This design was run with a modified .lib file in place of the original IHP SG13G2 PDK's. Gate delays, capacitances and power were changed (see the excerpt below), so these are not the results of the original IHP SG13G2. The PDK's .lef, .gds and wire RC files are unchanged.

[src/rtl/qr_inv.sv]
// qr_inv: iterative inverse ChaCha quarter round, one sub-step per clock
module qr_inv #(
    parameter int NUM_QR = 1
) (
    input  logic        clk,
    input  logic        rst_n,
    input  logic        in_valid,
    output logic        in_ready,
    input  logic [31:0] a_in,
    input  logic [31:0] b_in,
    input  logic [31:0] c_in,
    input  logic [31:0] d_in,
    output logic        out_valid,
    input  logic        out_ready,
    output logic [31:0] a_out,
    output logic [31:0] b_out,
    output logic [31:0] c_out,
    output logic [31:0] d_out,
    output logic        busy
);
    typedef enum logic [1:0] {IDLE, RUN, DONE} state_t;
    localparam logic [4:0] LAST = 5'(NUM_QR - 1);
    state_t state, state_nxt;
    logic [31:0] a, b, c, d, a_nxt, b_nxt, c_nxt, d_nxt, b_rot, d_rot;
    logic [1:0] step;
    logic [4:0] round;
    logic last_step;
    assign in_ready  = rst_n && state == IDLE;
    assign busy      = state == RUN;
    assign last_step = step == 2'd3 && round == LAST;
    // Even steps undo the b/c half, odd steps the d/a half; step[1] picks the rotation pair
    always_comb begin
        b_rot = step[1] ? {b[11:0], b[31:12]} : {b[6:0], b[31:7]};
        d_rot = step[1] ? {d[15:0], d[31:16]} : {d[7:0], d[31:8]};
        b_nxt = step[0] ? b : b_rot ^ c;
        c_nxt = step[0] ? c : c - d;
        d_nxt = step[0] ? d_rot ^ a : d;
        a_nxt = step[0] ? a - b : a;
    end
    // State register
    always_ff @(posedge clk or negedge rst_n) begin
        if (!rst_n) state <= IDLE;
        else        state <= state_nxt;
    end
    // Next-state logic
    always_comb begin
        state_nxt = state;
        case (state)
            IDLE:    state_nxt = in_valid ? RUN : IDLE;
            RUN:     state_nxt = last_step ? DONE : RUN;
            DONE:    state_nxt = (out_valid && out_ready) ? IDLE : DONE;
            default: state_nxt = IDLE;
        endcase
    end
    // Working registers, step/round counters and registered outputs
    always_ff @(posedge clk or negedge rst_n) begin
        if (!rst_n) begin
            {a, b, c, d} <= '0;
            {a_out, b_out, c_out, d_out} <= '0;
            step      <= '0;
            round     <= '0;
            out_valid <= 1'b0;
        end else begin
            case (state)
                IDLE: if (in_valid) begin
                    {a, b, c, d} <= {a_in, b_in, c_in, d_in};
                    step  <= '0;
                    round <= '0;
                end
                RUN: begin
                    {a, b, c, d} <= {a_nxt, b_nxt, c_nxt, d_nxt};
                    step <= step + 2'd1;
                    if (step == 2'd3 && !last_step) round <= round + 5'd1;
                end
                DONE: if (!out_valid) begin
                    out_valid <= 1'b1;
                    {a_out, b_out, c_out, d_out} <= {a, b, c, d};
                end else if (out_ready) begin
                    out_valid <= 1'b0;
                end
                default: ;
            endcase
        end
    end
endmodule

[config.mk]
export PLATFORM = ihp-sg13g2
export DESIGN_NAME = qr_inv
export DESIGN_NICKNAME = d
export VERILOG_FILES = /design/src/rtl/qr_inv.sv
export SDC_FILE = /design/constraint.sdc
export NUM_CORES = 1
export LEC_CHECK = 0
export BUFFER_PORTS_ARGS = -buffer_cell sg13g2_buf_2
export CAP_MARGIN = 10
export CELL_PAD_IN_SITES_DETAIL_PLACEMENT = 1
export CELL_PAD_IN_SITES_GLOBAL_PLACEMENT = 2
export CORE_MARGIN = 24
export CORE_UTILIZATION = 41
export CTS_CLUSTER_SIZE = 4
export DETAILED_ROUTE_END_ITERATION = 8
export LIB_FILES = /design/modified/sg13g2_stdcell_typ_1p20V_25C.lib
export PLACE_DENSITY = 0.95
export SLEW_MARGIN = 0
export SYNTH_ARGS = -nofsm -noshare
export SYNTH_HDL_FRONTEND = slang
export SYNTH_SLANG_ARGS = --single-unit
[constraint.sdc]
create_clock -name clk -period 5 [get_ports clk]
set_input_delay 0.5 -clock clk [delete_from_list [all_inputs] [get_ports clk]]
set_output_delay 0.5 -clock clk [all_outputs]
set_load 0.02 [all_outputs]
[ihp-sg13g2_excerpts/config.mk]
# Excerpt of ihp-sg13g2/config.mk
# The design's config.mk overrides what is set with ?=.
export DONT_USE_CELLS += \
sg13g2_lgcp_1 \
sg13g2_sighold \
sg13g2_slgcp_1 \
sg13g2_dfrbp_2
export IO_PLACER_V ?= Metal2
export IO_PLACER_H ?= Metal3
export MIN_ROUTING_LAYER    ?= Metal2
export MAX_ROUTING_LAYER    ?= Metal5
[ihp-sg13g2_excerpts/tech.lef]
# Excerpt of ihp-sg13g2/lef/sg13g2_tech.lef
LAYER Metal1
  TYPE ROUTING ;
  DIRECTION HORIZONTAL ;
  PITCH 0.42 ;
  WIDTH 0.16 ;
END Metal1
LAYER Metal2
  TYPE ROUTING ;
  DIRECTION VERTICAL ;
  PITCH 0.48 ;
  WIDTH 0.20 ;
END Metal2
LAYER Metal3
  TYPE ROUTING ;
  DIRECTION HORIZONTAL ;
  PITCH 0.42 ;
  WIDTH 0.20 ;
END Metal3
LAYER Metal4
  TYPE ROUTING ;
  DIRECTION VERTICAL ;
  PITCH 0.48 ;
  WIDTH 0.20 ;
END Metal4
LAYER Metal5
  TYPE ROUTING ;
  DIRECTION HORIZONTAL ;
  PITCH 0.42 ;
  WIDTH 0.20 ;
END Metal5
# Excerpt of ihp-sg13g2/lef/sg13g2_stdcell.lef
SITE CoreSite
  CLASS CORE ;
  SIZE 0.48 BY 3.78 ;
END CoreSite
[ihp-sg13g2_excerpts/setRC.tcl]
# Excerpt of ihp-sg13g2/setRC.tcl
# kohm/um and pF/um, for estimates until the routed wires are extracted.
set_layer_rc -layer Metal2 -resistance 2.53519E-03 -capacitance 1.69121E-04
set_layer_rc -layer Metal3 -resistance 1.54329E-03 -capacitance 1.82832E-04
set_layer_rc -layer Metal4 -resistance 6.31424E-04 -capacitance 1.66454E-04
set_layer_rc -layer Metal5 -resistance 6.84051E-04 -capacitance 8.57431E-05
set_wire_rc -signal -resistance 2.07259E-03 -capacitance 1.73072E-04
set_wire_rc -clock -resistance 2.48603E-03 -capacitance 1.44812E-04
[ihp-sg13g2_excerpts/modified/cells.lib]
/* modified .lib: these are not the original PDK's values */
/* An excerpt, not the whole library; the values are the modified ones that the flow read. It holds,
   for a selection of cell families, the type with the most total area after synthesis of run 1.
   Some cells of the worst setup path after synthesis of run 1 are included. Some of that path's
   arcs have their delay table, with only the index points near the path's slews and loads. Of an
   arc's conditions, only those that set its delay on the path are kept. The other tables are
   samples, cut to their first index points. Everything else is left out. */
/* /design/modified/sg13g2_stdcell_typ_1p20V_25C.lib (modified) */
library (sg13g2_stdcell_typ_1p20V_25C) {
  delay_model : table_lookup;
  capacitive_load_unit (1,pf);
  leakage_power_unit : "1pW";
  time_unit : "1ns";
  voltage_unit : "1V";
  input_threshold_pct_fall : 50;
  input_threshold_pct_rise : 50;
  nom_voltage : 1.2;
  output_threshold_pct_fall : 50;
  output_threshold_pct_rise : 50;
  slew_lower_threshold_pct_fall : 20;
  slew_lower_threshold_pct_rise : 20;
  slew_upper_threshold_pct_fall : 80;
  slew_upper_threshold_pct_rise : 80;
  power_lut_template (POWER_7x7ds1) {
    variable_1 : input_transition_time;
    variable_2 : total_output_net_capacitance;
  }
  lu_table_template (TIMING_DELAY_7x7ds1) {
    variable_1 : input_net_transition;
    variable_2 : total_output_net_capacitance;
  }
  power_lut_template (passive_POWER_7x1ds1) {
    variable_1 : input_transition_time;
  }
  cell (sg13g2_a21oi_1) {
    area : 9.072;
    cell_leakage_power : 151.11;
    pin (Y) {
      direction : "output";
      function : "!((A1*A2)+B1)";
      max_capacitance : 0.3;
    }
    pin (A1) {
      direction : "input";
      capacitance : 0.00379754;
    }
    pin (A2) {
      direction : "input";
      capacitance : 0.00384236;
    }
    pin (B1) {
      direction : "input";
      capacitance : 0.00362665;
    }
  }
  cell (sg13g2_a221oi_1) {
    area : 14.5152;
    pin (Y) {
      direction : "output";
      function : "!((A1*A2)+(B1*B2)+C1)";
      max_capacitance : 0.3;
      timing () {
        related_pin : "C1";
        timing_sense : negative_unate;
        timing_type : combinational;
        when : "(!A1 * !A2 * B1 * !B2)";
        cell_fall (TIMING_DELAY_7x7ds1) {
          index_1 ("0.0186, 0.0966, 0.174");
          index_2 ("0.001, 0.0234");
          values ( \
            "0.0178679, 0.054428", \
            "0.0356748, 0.0875018", \
            "0.0452931, 0.112426" \
          );
        }
      }
    }
    pin (A1) {
      direction : "input";
      capacitance : 0.00373785;
    }
    pin (A2) {
      direction : "input";
      capacitance : 0.00378311;
    }
    pin (B1) {
      direction : "input";
      capacitance : 0.00368491;
    }
    pin (B2) {
      direction : "input";
      capacitance : 0.00380594;
    }
    pin (C1) {
      direction : "input";
      capacitance : 0.00359843;
    }
  }
  cell (sg13g2_and2_1) {
    area : 9.072;
    cell_leakage_power : 133.482;
    pin (X) {
      direction : "output";
      function : "(A*B)";
      max_capacitance : 0.3;
      timing () {
        related_pin : "A";
        timing_sense : positive_unate;
        timing_type : combinational;
        cell_rise (TIMING_DELAY_7x7ds1) {
          index_1 ("0.0186, 0.0966, 0.174");
          index_2 ("0.001, 0.0234");
          values ( \
            "0.0450823, 0.0918558", \
            "0.0669713, 0.114407", \
            "0.0813355, 0.129333" \
          );
        }
      }
    }
    pin (A) {
      direction : "input";
      capacitance : 0.00310192;
    }
    pin (B) {
      direction : "input";
      capacitance : 0.00309407;
    }
  }
  cell (sg13g2_buf_1) {
    area : 7.2576;
    cell_leakage_power : 136.793;
    pin (X) {
      direction : "output";
      function : "A";
      max_capacitance : 0.3;
      timing () {
        related_pin : "A";
        timing_sense : positive_unate;
        timing_type : combinational;
        cell_rise (TIMING_DELAY_7x7ds1) {
          index_1 ("0.0186, 0.0966");
          index_2 ("0.001, 0.0234, 0.039");
          values ( \
            "0.0328026, 0.0761079, 0.104868", \
            "0.054763, 0.0984905, 0.127298" \
          );
        }
      }
    }
    pin (A) {
      direction : "input";
      capacitance : 0.00339508;
    }
  }
  cell (sg13g2_dfrbpq_1) {
    area : 48.9888;
    cell_leakage_power : 377.782;
    pin (Q) {
      direction : "output";
      function : "IQ";
      max_capacitance : 0.3;
      timing () {
        related_pin : "CLK";
        timing_sense : non_unate;
        timing_type : rising_edge;
        cell_rise (TIMING_DELAY_7x7ds1) {
          index_1 ("0.0186, 0.0966, 0.174");
          index_2 ("0.001, 0.0234");
          values ( \
            "0.14537, 0.206047", \
            "0.180311, 0.241523", \
            "0.204183, 0.265283" \
          );
        }
      }
    }
    pin (CLK) {
      direction : "input";
      capacitance : 0.00335131;
      internal_power () {
        rise_power (passive_POWER_7x1ds1) {
          index_1 ("0.0186, 0.0966");
          values ( \
            "0.0115991, 0.0111935" \
          );
        }
      }
    }
    pin (D) {
      direction : "input";
      capacitance : 0.00171774;
    }
    pin (RESET_B) {
      direction : "input";
      capacitance : 0.00615486;
    }
    ff (IQ,IQN) {
      clear : "RESET_B'";
      clocked_on : "CLK";
      next_state : "D";
    }
  }
  cell (sg13g2_inv_1) {
    area : 5.4432;
    cell_leakage_power : 60.4831;
    pin (Y) {
      direction : "output";
      function : "!(A)";
      max_capacitance : 0.3;
      timing () {
        related_pin : "A";
        timing_sense : negative_unate;
        timing_type : combinational;
        cell_rise (TIMING_DELAY_7x7ds1) {
          index_1 ("0.0186, 0.0966");
          index_2 ("0.001, 0.0234, 0.039");
          values ( \
            "0.0201534, 0.083199, 0.125574", \
            "0.0390367, 0.124831, 0.168895" \
          );
        }
      }
    }
    pin (A) {
      direction : "input";
      capacitance : 0.00335492;
    }
  }
  cell (sg13g2_mux2_1) {
    area : 18.144;
    cell_leakage_power : 192.144;
    pin (X) {
      direction : "output";
      function : "(!S*A0)+(S*A1)";
      max_capacitance : 0.3;
      timing () {
        related_pin : "S";
        timing_sense : negative_unate;
        timing_type : combinational;
        when : "(A0 * !A1)";
        cell_fall (TIMING_DELAY_7x7ds1) {
          index_1 ("0.0186, 0.0966");
          index_2 ("0.001, 0.0234");
          values ( \
            "0.160784, 0.237433", \
            "0.199511, 0.276077" \
          );
        }
      }
      internal_power () {
        related_pin : "S";
        rise_power (POWER_7x7ds1) {
          index_1 ("0.0186, 0.0966");
          index_2 ("0.001, 0.0234");
          values ( \
            "0.0127075, 0.0132403", \
            "0.0125796, 0.0130854" \
          );
        }
      }
    }
    pin (A0) {
      direction : "input";
      capacitance : 0.00386496;
    }
    pin (A1) {
      direction : "input";
      capacitance : 0.00400961;
    }
    pin (S) {
      direction : "input";
      capacitance : 0.00701993;
    }
  }
  cell (sg13g2_nand2_1) {
    area : 7.2576;
    cell_leakage_power : 76.3709;
    pin (Y) {
      direction : "output";
      function : "!(A*B)";
      max_capacitance : 0.3;
      timing () {
        related_pin : "A";
        timing_sense : negative_unate;
        timing_type : combinational;
        cell_rise (TIMING_DELAY_7x7ds1) {
          index_1 ("0.0186, 0.0966, 0.174");
          index_2 ("0.001, 0.0234, 0.039");
          values ( \
            "0.0220365, 0.0842545, 0.126193", \
            "0.0423944, 0.125628, 0.169062", \
            "0.0525539, 0.158409, 0.207031" \
          );
        }
      }
    }
    pin (A) {
      direction : "input";
      capacitance : 0.00392486;
    }
    pin (B) {
      direction : "input";
      capacitance : 0.00405024;
    }
  }
  cell (sg13g2_nor2_1) {
    area : 7.2576;
    cell_leakage_power : 73.8019;
    pin (Y) {
      direction : "output";
      function : "!(A+B)";
      max_capacitance : 0.3;
    }
    pin (A) {
      direction : "input";
      capacitance : 0.00380085;
    }
    pin (B) {
      direction : "input";
      capacitance : 0.00364882;
    }
  }
  cell (sg13g2_nor2_2) {
    area : 10.8864;
    pin (Y) {
      direction : "output";
      function : "!(A+B)";
      max_capacitance : 0.3;
      timing () {
        related_pin : "A";
        timing_sense : negative_unate;
        timing_type : combinational;
        cell_rise (TIMING_DELAY_7x7ds1) {
          index_1 ("0.0186, 0.0966, 0.174");
          index_2 ("0.001, 0.0234");
          values ( \
            "0.0374249, 0.100893", \
            "0.0595917, 0.130053", \
            "0.0708609, 0.152694" \
          );
        }
      }
    }
    pin (A) {
      direction : "input";
      capacitance : 0.00725415;
    }
    pin (B) {
      direction : "input";
      capacitance : 0.0070054;
    }
  }
  cell (sg13g2_o21ai_1) {
    area : 9.072;
    cell_leakage_power : 124.107;
    pin (Y) {
      direction : "output";
      function : "!((A1+A2)*B1)";
      max_capacitance : 0.3;
      timing () {
        related_pin : "A1";
        timing_sense : negative_unate;
        timing_type : combinational;
        cell_rise (TIMING_DELAY_7x7ds1) {
          index_1 ("0.0186, 0.0966, 0.174");
          index_2 ("0.001, 0.0234");
          values ( \
            "0.0614942, 0.205737", \
            "0.0877204, 0.235549", \
            "0.104773, 0.261064" \
          );
        }
      }
      internal_power () {
        related_pin : "B1";
        rise_power (POWER_7x7ds1) {
          index_1 ("0.0186, 0.0966");
          index_2 ("0.001, 0.0234, 0.039");
          values ( \
            "0.00229577, 0.00299195, 0.00298162", \
            "0.00208786, 0.002672, 0.00272482" \
          );
        }
      }
    }
    pin (A1) {
      direction : "input";
      capacitance : 0.00337155;
    }
    pin (A2) {
      direction : "input";
      capacitance : 0.0033406;
    }
    pin (B1) {
      direction : "input";
      capacitance : 0.00320963;
    }
  }
  cell (sg13g2_or2_1) {
    area : 9.072;
    cell_leakage_power : 157.406;
    pin (X) {
      direction : "output";
      function : "(A+B)";
      max_capacitance : 0.3;
    }
    pin (A) {
      direction : "input";
      capacitance : 0.00246875;
    }
    pin (B) {
      direction : "input";
      capacitance : 0.00229712;
    }
  }
  cell (sg13g2_or3_1) {
    area : 12.7008;
    pin (X) {
      direction : "output";
      function : "(A+B+C)";
      max_capacitance : 0.3;
      timing () {
        related_pin : "B";
        timing_sense : positive_unate;
        timing_type : combinational;
        cell_fall (TIMING_DELAY_7x7ds1) {
          index_1 ("0.0186, 0.0966");
          index_2 ("0.001, 0.0234, 0.039");
          values ( \
            "0.0999235, 0.158413, 0.187928", \
            "0.121892, 0.180591, 0.210424" \
          );
        }
      }
    }
    pin (A) {
      direction : "input";
      capacitance : 0.00259423;
    }
    pin (B) {
      direction : "input";
      capacitance : 0.00252763;
    }
    pin (C) {
      direction : "input";
      capacitance : 0.00240308;
    }
  }
  cell (sg13g2_xnor2_1) {
    area : 14.5152;
    cell_leakage_power : 214.244;
    pin (Y) {
      direction : "output";
      function : "!(A^B)";
      max_capacitance : 0.3;
      timing () {
        related_pin : "A";
        timing_sense : non_unate;
        timing_type : combinational;
        cell_rise (TIMING_DELAY_7x7ds1) {
          index_1 ("0.0186, 0.0966");
          index_2 ("0.001, 0.0234, 0.039");
          values ( \
            "0.0598357, 0.205057, 0.303982", \
            "0.0901316, 0.240441, 0.339767" \
          );
        }
      }
    }
    pin (A) {
      direction : "input";
      capacitance : 0.00550935;
    }
    pin (B) {
      direction : "input";
      capacitance : 0.00498654;
    }
  }
}
The following results are with the modified .lib, not the original.
== Word level (Yosys, flattened, before mapping) ==
Cells that the tools add are included.

* Input port bits: 132
* Output and inout port bits: 131
* Register bits after elaboration: 266
* Logic and storage cells: 64

* Reductions and logical operators: 13
* Bitwise gates (word level): 3
* Equality and inequality tests: 7
* Mux-type cells: 25
* $add $sub $neg: 4

{| class="wikitable"
|+ Operators with widths
! cell !! number
|-
| $mux 32 || 10
|-
| $pmux 32 s2 || 4
|-
| $sub 32x32->32 || 2
|-
| $xor 32x32->32 || 2
|-
| $mux 5 || 2
|-
| $pmux 5 s2 || 1
|-
| $reduce_and 3->1 || 3
|-
| $mux 2 || 3
|-
| $pmux 2 s3 || 1
|-
| $add 5x1->5 const B || 1
|-
| $logic_not 5->1 || 1
|-
| $eq 2x2->1 const B || 2
|-
| $logic_and 1x1->1 || 4
|-
| $ne 2x1->1 const B || 2
|-
| $ne 2x2->1 const B || 2
|-
| $pmux 2 s2 || 1
|-
| $reduce_and 2->1 || 2
|-
| $mux 1 || 3
|-
| $add 2x1->2 const B || 1
|-
| $eq 2x1->1 const B || 1
|-
| $logic_not 2->1 || 1
|-
| $reduce_bool 2->1 || 1
|-
| $logic_not 1->1 || 1
|-
| $not 1->1 || 1
|}

== Depth between registers and ports, before layout ==
Gate-level depths: netlist of run 1.

* Depth after elaboration: 6
* Depth in mapped cells: 16
* Gate-level depth less buffers: 12

== Worst setup path after synthesis of run 1 ==
Ideal clock, no wire load.

* Path kind: flip-flop to flip-flop
* Start: reg d[0]
* End: reg c[31]
* Stages on the path, launching flop included: 17
* Clock period less this slack: 1.747 ns
* Slack: 3.253 ns
* Data required time: 4.889 ns
* Setup time: 0.111 ns
* Buffers on the path: 4
* Data arrival time: 1.636 ns
* Path through: dfrbpq_1 -> buf_8 -> nor2b_1 -> a21o_1 -> a221oi_1 -> nor4_2 -> or3_1 -> buf_1 -> a221oi_1 -> or3_1 -> buf_2 -> a221oi_1 -> buf_2 -> a221oi_1 -> nor2_2 -> mux2_1 -> a21oi_1

* Word-level cells in the longest chain between the ends: 3

{| class="wikitable"
|+ Ends and longest elaborated chain
! what !! line !! source
|-
| start: declaration || 24 || <nowiki>logic [31:0] a, b, c, d, a_nxt, b_nxt, c_nxt, d_nxt, b_rot, d_rot;</nowiki>
|-
| start signal: assignment || 66 || <nowiki>{a, b, c, d} <= {a_in, b_in, c_in, d_in};</nowiki>
|-
| start signal: assignment || 71 || <nowiki>{a, b, c, d} <= {a_nxt, b_nxt, c_nxt, d_nxt};</nowiki>
|-
| $sub 32x32->32 || 36 || <nowiki>c_nxt = step[0] ? c : c - d;</nowiki>
|-
| $mux 32 || 36 ||
|-
| $pmux 32 s2 || 64 || <nowiki>case (state)</nowiki>
|-
| end signal: assignment || 66 ||
|-
| end signal: assignment || 71 ||
|-
| end: declaration || 24 ||
|}

No other way between the ends. The select of a mux whose other input is x is not followed.
A chain may end at the register's enable or synchronous reset.

== Final worst setup path of run 1 ==
* Start: reg a[15]
* End: reg a[30]

* Word-level cells in the longest chain between the ends: 3

{| class="wikitable"
|+ Ends and longest elaborated chain
! what !! line !! source
|-
| start: declaration || 24 ||
|-
| start signal: assignment || 66 ||
|-
| start signal: assignment || 71 ||
|-
| $sub 32x32->32 || 38 || <nowiki>a_nxt = step[0] ? a - b : a;</nowiki>
|-
| $mux 32 || 38 ||
|-
| $pmux 32 s2 || 64 ||
|}

No other way between the ends. The select of a mux whose other input is x is not followed.

== Cells and area after synthesis of run 1, for the excerpt's cell types ==
{| class="wikitable"
|+ Cells by type
! library cell !! number !! area of all instances (um^2)
|-
| dfrbpq_1 || 266 || 13,031.0
|-
| mux2_1 || 173 || 3,138.9
|-
| o21ai_1 || 292 || 2,649.0
|-
| nand2_1 || 209 || 1,516.8
|-
| xnor2_1 || 102 || 1,480.6
|-
| buf_1 || 186 || 1,349.9
|-
| a21oi_1 || 111 || 1,007.0
|-
| nor2_1 || 118 || 856.4
|-
| inv_1 || 84 || 457.2
|-
| a221oi_1 || 27 || 391.9
|-
| or2_1 || 15 || 136.1
|-
| or3_1 || 7 || 88.9
|-
| and2_1 || 7 || 63.5
|-
| nor2_2 || 2 || 21.8
|-
| other types (20) || 379 || 4,034.8
|-
| total || 1,978 || 30,223.9
|}

== Cell delays on the worst setup path before layout of run 1 ==
Ideal clock, no wire load.

* Path kind: flip-flop to flip-flop
* Launch clock arrival: 0.0000 ns

{| class="wikitable"
|+ Arc by arc
! library cell !! pins !! transitions !! input slew (ns) !! fanout !! output load (pF) !! arc delay (ns) !! output arrival (ns)
|-
| dfrbpq_1 || CLK -> Q || rise -> rise || 0.0000 || 1 || 0.0131 || 0.1696 || 0.1696
|-
| buf_8 || A -> X || rise -> rise || 0.0590 || 7 || 0.0266 || 0.0565 || 0.2261
|-
| nor2b_1 || B_N -> Y || rise -> rise || 0.0188 || 4 || 0.0160 || 0.1522 || 0.3783
|-
| a21o_1 || B1 -> X || rise -> rise || 0.1450 || 2 || 0.0078 || 0.0861 || 0.4644
|-
| a221oi_1 || A2 -> Y || rise -> fall || 0.0342 || 2 || 0.0097 || 0.0716 || 0.5360
|-
| nor4_2 || B -> Y || fall -> rise || 0.0816 || 2 || 0.0060 || 0.1493 || 0.6854
|-
| or3_1 || B -> X || rise -> rise || 0.1093 || 1 || 0.0034 || 0.0877 || 0.7730
|-
| buf_1 || A -> X || rise -> rise || 0.0222 || 4 || 0.0159 || 0.0627 || 0.8357
|-
| a221oi_1 || B2 -> Y || rise -> fall || 0.0488 || 4 || 0.0121 || 0.0781 || 0.9138
|-
| or3_1 || B -> X || fall -> fall || 0.0842 || 1 || 0.0039 || 0.1259 || 1.0398
|-
| buf_2 || A -> X || fall -> fall || 0.0289 || 4 || 0.0129 || 0.0540 || 1.0938
|-
| a221oi_1 || A1 -> Y || fall -> rise || 0.0219 || 1 || 0.0040 || 0.0957 || 1.1895
|-
| buf_2 || A -> X || rise -> rise || 0.0849 || 6 || 0.0230 || 0.0806 || 1.2701
|-
| a221oi_1 || C1 -> Y || rise -> fall || 0.0394 || 1 || 0.0073 || 0.0340 || 1.3041
|-
| nor2_2 || A -> Y || fall -> rise || 0.0693 || 3 || 0.0138 || 0.0906 || 1.3948
|-
| mux2_1 || S -> X || rise -> fall || 0.0759 || 1 || 0.0038 || 0.1989 || 1.5937
|-
| a21oi_1 || A1 -> Y || fall -> rise || 0.0441 || 1 || 0.0017 || 0.0423 || 1.6360
|}

* Data arrival time: 1.6360 ns
* Data required time: 4.8887 ns
* Slack: 3.2528 ns

The following results are with the modified .lib, not the original.
==> results of run 1 <==
-- final cells by class --
cell class | count | share of cell area [%]
Multi-Input combinational cell | 1407 | 40.7
Clock buffer | 97 | 11.9
Clock inverter | 1 | 0.0198
Inverter | 84 | 1.24
Sequential cell | 266 | 35.5
Timing Repair Buffer | 473 | 10.6
-- layer usage --
| metal | wire (µm) | share of wire, % | global-route usage [%] |
|---|---|---|---|
| Metal2 | 46400 | 50 | 27.6 |
| Metal4 | 4300 | 4.7 | 0.646 |
| Metal5 | 20 | 0.022 | 0 |
| Metal3 | 41200 | 45 | 18.5 |
-- flip-flops by register name (all words and copies together), names as in the netlist --
register / cells
round: 5
c_out: 32
d_out: 32
a: 32
step: 2
c: 32
d: 32
state: 2
a_out: 32
b_out: 32
out_valid: 1
b: 32
-- stage by stage --
step | cell area [µm²] | setup slack, ns | utilization [%] | instances | hold WS, ns
floorplan | 30200 | 3.25 | - | 1978 | 0.255
global placement | 32400 | 2.94 | 44.5 | 2230 | 0.264
detailed placement | 32400 | 2.85 | 44.5 | 2230 | 0.277
CTS | 36700 | 2.79 | 50.5 | 2328 | 0.279
global route | 36700 | 2.62 | 50.5 | 2328 | 0.301
finish | 36700 | 2.71 | 50.5 | 2328 | 0.273
-- critical path: stages (launching register included) --
cell and delay (ns):
dfrbpq_1 0.29, nor2b_1 0.21, nor4_2 0.22, nand4_1 0.29, nor3_1 0.16, o21ai_1 0.11
and4_1 0.11, a21oi_2 0.07, nor2_2 0.05, o21ai_1 0.13, o21ai_1 0.13, mux2_1 0.21
nand4_1 0.15
-- kinds of logic (layout without fill, tap and decap cells) --
| kind of cell | count (synthesis) | count (layout) | share of synthesized area [%] |
|---|---|---|---|
| and+or+nand+nor | 602 | 602 | 16.8 |
| AOI/OAI and AO/OA | 509 | 509 | 16.4 |
| buffers and inverters | 305 | 655 | 7.38 |
| DFF | 266 | 266 | 43.1 |
| muxes | 173 | 173 | 10.4 |
| xor gates and xnor gates | 123 | 123 | 5.91 |
-- worst min-delay path by stage --
stage,endpoint,slack (ns),cells after the start
final,d[30],0.27,2
after global routing,b[6],0.30,3
after floorplan,round[4],0.25,1
after global placement,d[30],0.26,2
after CTS,d[30],0.28,2
after detailed placement,d[30],0.28,2
-- layout by cell type, fill, tap and decap left out, types with 2 or more instances in the layout --
cell type  netlist  layout
a22oi_1         58      58
buf_1          186     210
buf_2           22     263
a221oi_1        27      27
nor4_2           3       3
nor4_1          13      13
and4_1           2       2
nand2_1        209     209
nor3_2           2       2
nor2b_1         41      41
inv_1           84      84
buf_16           0      96
nand2b_1        52      52
nand3_1         67      67
a21o_1          20      20
nor2_1         118     118
and2_1           7       7
or2_1           15      15
xor2_1          21      21
dfrbpq_1       266     266
and3_1           5       5
nor2_2           2       2
mux2_1         173     173
or4_1            6       6
or3_1            7       7
nor3_1          28      28
o21ai_1        292     292
nand4_1         19      19
nand3b_1         3       3
a21oi_1        111     111
nor2b_2          3       3
xnor2_1        102     102
==> impl_metrics.yaml, run 1 <==
outcome:
  status: "finished with violations"
  failed_checks: "fanout limit"
routing:
  drc_errors: 0
  num_vias: 15700
  first_pass_iters: 5
  wl_per_cell_um: 39.5
  ant_nets: 0
  drt_wl_total_um: 91900
  initialDrtViolationCount: 1078
  drt-vias-per-instance: 6.76
critical_path:
  crit_arrival_ns: 2.46
  critical_path.startpoint: "a[15]"
  cp.required_ns: 5.16
  ff2ff_setup_slack_ns: 2.71
  critPathCapture: "a[30]"
  worstPathMaxFanout: 8
  reg2reg_from: "a[15]"
  startpoint_type: "register"
  path_class: "reg -> reg"
  reg2regPathDepth: 12
  reg2reg_to: "a[30]"
  cp-end-kind: "register"
clock_tree:
  insertion_delay_ns: 0.31
  cts_tree: "done"
  cts_hold_buf: 0
  htree_levels: 4
  cts_resized: 0
  root_buffer: "buf_8"
  cts.clk_slew.worst_paths_ns: 0.01
  cts_setup_buffers: 0
  cts_sinks: 266
  clk_path_buf_depth: 3
  cts-buffers-inserted: 84
layout:
  drive_gt1_share_pct: 16.0
  seqCellArea_um2: 13000
  diodes: 0
  fill_cells: 4890
  multi_input_area_um2: 15000
  area_growth_pct: 21.6
  nNetsFinal: 2448
sta:
  maxSlewViolCount: 0
  drv_fanout: 1
  layout_min_cycle_time_ns: 2.29
  skew_ns: 0.0114
  slew_headroom_pct: 78.2
  rsz0062_at_grt: "false"
  fmax_mhz: 436
  worst_slew_pin_slew_ns: 0.547
  hold_violations: 0
  setup_tns_ns: 0
  setup_violations: 0
  post-route-period-util_pct: 45.9
logic_synthesis:
  synth_cells: 1978
  ys_ff_latch: 266
  ys_warn_count: 1
  avgSynthCellArea_um2: 15.3
  synth_area_um2: 30200
  ys_top_cells_by_count: "o21ai_1, dfrbpq_1, nand2_1, buf_1, mux2_1"
  yosys.area.top_type: "dfrbpq_1"
  ys_types: 34
  syn_nets: 2110
  synth_top_flop_cell: "dfrbpq_1"
  ys_seq_area_share_pct: 43.1
  synthTopCellsByArea: "dfrbpq_1, mux2_1, o21ai_1, nand2_1, xnor2_1"
  synth_top_area_share_pct: 43.1
  synth.most_common_cell: "o21ai_1"
worst_hold_path:
  worstHoldStart: "d[30]"
  hold_class: "reg -> reg"
run:
  maxCapViolations: 0
placed_design:
  gp_congestion: 0.544
  dp_hpwl_um: 72300
  io_buffers: 262
floorplanning:
  taps: 0
  dieArea_um2: 102000
  num_rows: 71
  fp.dieW_um: 320
  io_pins: 263
  fp.dieH_um: 320
  core_um2: 72800
  initial_utilization_pct: 41.5
grt:
  gr-total-overflow: 0
  grt_pass1_wl_um: 132000
  grt_usage_pct: 11.5
  grt_max_degree: 17
  grt_pass1_vias: 16000
  grt_antenna_before_repair: 0
Power of run 1 is not shown: default switching activity piles up to over one toggle a cycle in this logic, so the estimate is an artifact.
==> run 2: changes to the inputs <==
ABC_AREA = 1   (was unset)
CORE_UTILIZATION = 37   (was 41)
PLACE_DENSITY = 0.92   (was 0.95)
clock period = 2.35 ns   (was 5 ns; I/O delays follow)
The following results are with the modified .lib, not the original.
==> impl_metrics.yaml, run 2 <==
layout:
  nNetsFinal: 2655
  mostFrequentLayoutCells: "buf_1, nor2_1, a21oi_1"
  drive_gt1_share_pct: 20.0
  final_area_um2: 36600
  final_core_utilization_pct: 49.9
  diodes: 0
  final_common_cell: "buf_1"
  area_growth_pct: 32.2
sta:
  maxSlewViolCount: 0
  setup_violations: 11
  hold_violations: 0
  worst_slew_pin_slew_ns: 0.578
  post-route-period-util_pct: 117
  rsz0062_at_grt: "true"
  fin_ws_ns: -0.388
  slew_headroom_pct: 77.0
  layout_min_cycle_time_ns: 2.74
  drv_fanout: 1
  skew_ns: 0.0215
  fmax_mhz: 365
grt:
  grt_antenna_before_repair: 0
  grt_usage_pct: 11.8
  grt_max_degree: 17
  grt_pass1_vias: 16300
  grt_pass1_wl_um: 135000
  gr-total-overflow: 0
outcome:
  failed_checks: "fanout limit, setup timing"
  status: "finished with violations"
logic_synthesis:
  synth_cells: 1872
  ys_top_cells_by_count: "a21oi_1, nor2_1, dfrbpq_1, inv_1, o21ai_1"
  ys_warn_count: 1
  ys_seq_area_share_pct: 47.1
  synthTopCellsByArea: "dfrbpq_1, a21oi_1, nor2_1, a21o_1, xnor2_1"
  ys_ff_latch: 266
  ys_types: 29
  yosys.area.top_type: "dfrbpq_1"
  synth.most_common_cell: "a21oi_1"
  avgSynthCellArea_um2: 14.8
  synth_top_flop_cell: "dfrbpq_1"
  synth_area_um2: 27700
  synth_top_area_share_pct: 47.1
  syn_nets: 2004
floorplanning:
  core_um2: 73300
  initial_utilization_pct: 37.7
  fp.dieH_um: 321
  dieArea_um2: 103000
  io_pins: 263
  num_rows: 71
  taps: 0
  fp.dieW_um: 321
routing:
  first_pass_iters: 5
  initialDrtViolationCount: 1257
  dr_wl_metal3_um: 40900
  num_vias: 16400
  route.metal4.wl_um: 7300
  ant_nets: 0
  drt-vias-per-instance: 6.45
  wl_per_cell_um: 38.4
  drc_errors: 0
  drt_wl_total_um: 97400
  wl_metal2_um: 49200
critical_path:
  worstPathMaxFanout: 2
  cp-end-kind: "register"
  cpMostUsedCell: "buf_1"
  crit_arrival_ns: 2.92
  cp_slowest_cell: "dfrbpq_2"
  cp.required_ns: 2.53
  path_class: "reg -> reg"
  startpoint_type: "register"
  max_stage_delay_ns: 0.21
clock_tree:
  htree_levels: 4
  cts-buffers-inserted: 84
  insertion_delay_ns: 0.32
  cts_sinks: 266
  cts.clk_slew.worst_paths_ns: 0.01
  root_buffer: "buf_8"
  clk_path_buf_depth: 3
  cts_tree: "done"
placed_design:
  placed_area_um2: 31200
  gp_congestion: 0.542
  dp_hpwl_um: 73800
  io_buffers: 262
run:
  maxCapViolations: 0
worst_hold_path:
  hold_class: "in -> reg"
run 2: per-stage QoR:
stage | worst slack (ns) | std cells | setup TNS (ns) | hold WS [ns]
after floorplan | 0.0827 | 1872 | 0 | 0.251
after global placement | 0.0150 | 2316 | 0 | 0.257
after detailed placement | -0.107 | 2316 | -0.455 | 0.260
after CTS | -0.0380 | 2516 | -0.157 | 0.0616
after global routing | -0.520 | 2535 | -3.96 | 0.0501
final | -0.388 | 2535 | -1.65 | 0.0958
run 2: layer usage:
metal   part of all wire, %  vias to the layer above  track usage [%]
Metal5                0.059                        -                0
Metal4                  7.5                       18             1.23
Metal3                   42                      706             17.8
Metal2                   50                     7946             29.2
Metal1                    -                     7688                -
run 2: critical path, delay by kind of cell, from the launching register on:
kind	cells	cell delay [ns]
DFF	1	0.21
buffers and inverters	40	2.04
AOI/OAI and AO/OA	5	0.29
and+or+nand+nor	1	0.05
run 2: final timing paths:
path / start / to / slack [ns] / cells after the start
hold reg to reg: a[26] / a[26] / 0.26 / 1
setup reg to reg: c[0] / c[3] / -0.39 / 46
max in group asynchronous: rst_n / c_out[13] / 1.47 / 5
hold / removal: a_in[3] / a[3] / 0.1 / 3
setup / recovery: c[0] / c[3] / -0.39 / 46
min in group asynchronous: rst_n / a[6] / 0.26 / 2
run 2: cell type report:
| type | instances | area [µm²] |
|---|---|---|
| Inverter | 196 | 1210 |
| Clock inverter | 1 | 7.26 |
| Clock buffer | 97 | 4380 |
| Fill cell | 5124 | 36700 |
| Sequential cell | 266 | 13000 |
| Multi-Input combinational cell | 1309 | 12600 |
| Timing Repair Buffer | 666 | 5360 |
run 2: what timing repair did:
| item | in CTS | in global routing |
|---|---|---|
| hold buffers | 0 | 0 |
| gates resized for setup | 17 | 18 |
| setup endpoints to repair | 10 | 19 |
| pin swaps | 11 | 29 |
| setup buffers | 102 | 69 |
run 2: kinds of logic after synthesis:
| kind of cell | share of synthesized area, % |
|---|---|
| simple gates | 14.4 |
| flops | 47.1 |
| buf+inv | 7.86 |
| xor+xnor | 5.88 |
| compound gates | 24.7 |
Power of run 2 is left out for the same reason.
==> run 3: changes to the inputs <==
BUFFER_PORTS_ARGS = unset   (was -buffer_cell sg13g2_buf_2)
CORE_UTILIZATION = 40   (was 37)
DONT_BUFFER_PORTS = 1   (was unset)
PLACE_DENSITY = 0.91   (was 0.92)
The following results are with the modified .lib, not the original.
==> impl_metrics.yaml, run 3 (synthesis gave the netlist of run 2 again) <==
outcome:
  status: "finished with violations"
  failed_checks: "fanout limit, setup timing"
critical_path:
  cp.required_ns: 2.55
  cpMostUsedCell: "a21oi_2"
  crit_arrival_ns: 2.67
  startpoint_type: "register"
  cp-end-kind: "register"
  path_class: "reg -> reg"
  max_stage_delay_ns: 0.21
  worstPathMaxFanout: 3
  cp_slowest_cell: "dfrbpq_2"
grt:
  grt_pass1_vias: 15200
  grt_max_degree: 268
  grt_antenna_before_repair: 0
  grt_pass1_wl_um: 127000
  gr-total-overflow: 0
  grt_usage_pct: 11.8
run:
  maxCapViolations: 0
clock_tree:
  cts_sinks: 266
  cts_tree: "done"
  cts-buffers-inserted: 84
  root_buffer: "buf_8"
  insertion_delay_ns: 0.31
  cts.clk_slew.worst_paths_ns: 0.01
  clk_path_buf_depth: 3
  htree_levels: 4
routing:
  first_pass_iters: 5
  drt-vias-per-instance: 6.68
  ant_nets: 0
  drt_wl_total_um: 89500
  initialDrtViolationCount: 913
  wl_per_cell_um: 40.2
  num_vias: 14900
  drc_errors: 0
floorplanning:
  num_rows: 68
  taps: 0
  dieArea_um2: 96700
  fp.dieW_um: 311
  io_pins: 263
  core_um2: 67500
  fp.dieH_um: 311
  initial_utilization_pct: 41.0
placed_design:
  gp_congestion: 0.540
  dp_hpwl_um: 67400
  io_buffers: 0
layout:
  multi_input_area_um2: 12600
  nNetsFinal: 2346
  mostFrequentLayoutCells: "nor2_1, a21oi_1, buf_1"
  final_common_cell: "nor2_1"
  drive_gt1_share_pct: 11.9
  diodes: 0
  area_growth_pct: 22.8
  fill_cells: 4588
  seqCellArea_um2: 13000
sta:
  layout_min_cycle_time_ns: 2.48
  setup_tns_ns: -0.621
  drv_fanout: 1
  hold_violations: 0
  rsz0062_at_grt: "true"
  fin_ws_ns: -0.125
  slew_headroom_pct: 78.6
  maxSlewViolCount: 0
  fmax_mhz: 404
  setup_violations: 9
  skew_ns: 0.00662
  worst_slew_pin_slew_ns: 0.535
  post-route-period-util_pct: 105
worst_hold_path:
  hold_class: "in -> reg"
## run 3: cell count changes in the layout (fill, tap and decap cells not counted), moves of 2 or more
cell / before / now
a21oi_1: 357 / 355
buf_2: 277 / 22
buf_4: 1 / 3
buf_1: 387 / 327
dfrbpq_1: 258 / 256
dfrbpq_2: 8 / 10
a21oi_2: 52 / 54
buf_8: 2 / 6
## run 3: path summary, 6_finish.rpt
path,start,to,slack (ns),cells past startpoint
setup / recovery,b[3],a[31],-0.13,29
hold / removal,c_in[1],c[1],0.05,2
setup reg to reg,b[3],a[31],-0.13,29
hold reg to reg,a[26],a[26],0.26,1
max in group asynchronous,rst_n,d_out[11],1.95,0
min in group asynchronous,rst_n,a_out[17],0.12,0
## run 3: critical path: cells and delay by family (launching register included)
| kind | cells | cell delay (ns) |
|---|---|---|
| buf+inv | 3 | 0.18 |
| simple gates | 11 | 0.86 |
| compound gates | 15 | 1.12 |
| flops | 1 | 0.21 |
## run 3: routing by layer
metal | GRT usage [%] | up-vias | wire length, µm
Metal1 | - | 7089 | -
Metal4 | 1.84 | 2 | 6150
Metal5 | 0 | - | 33
Metal3 | 18.2 | 508 | 38000
Metal2 | 28.6 | 7264 | 45300
## run 3: repair_timing
item                       CTS  global route
pin swaps                   18            40
gates resized for setup     22            27
setup buffers              109            31
hold buffers                 0             0
setup endpoints to repair   10            15
## run 3: through the flow
stage | hold slack (ns) | setup slack, ns | util, % | area [µm²] | std cells
global placement | 0.257 | -0.0534 | 42.4 | 28600 | 2021
finish | 0.0522 | -0.125 | 50.3 | 34000 | 2226
detailed placement | 0.260 | -0.142 | 42.4 | 28600 | 2021
floorplan | 0.251 | 0.0827 | - | 27700 | 1872
CTS | 0.0160 | -0.0113 | 50.2 | 33900 | 2228
global route | 0.0226 | -0.278 | 50.3 | 34000 | 2226
## run 3: final cells by class
class / instances / area share [%]
clock buffers: 97 / 12.9
clock inverters: 1 / 0.0214
inverters: 196 / 3.57
multi-input cells: 1309 / 37.0
flip-flops and latches: 266 / 38.4
repair buffers: 357 / 8.05
Power of run 3 is left out for the same reason.
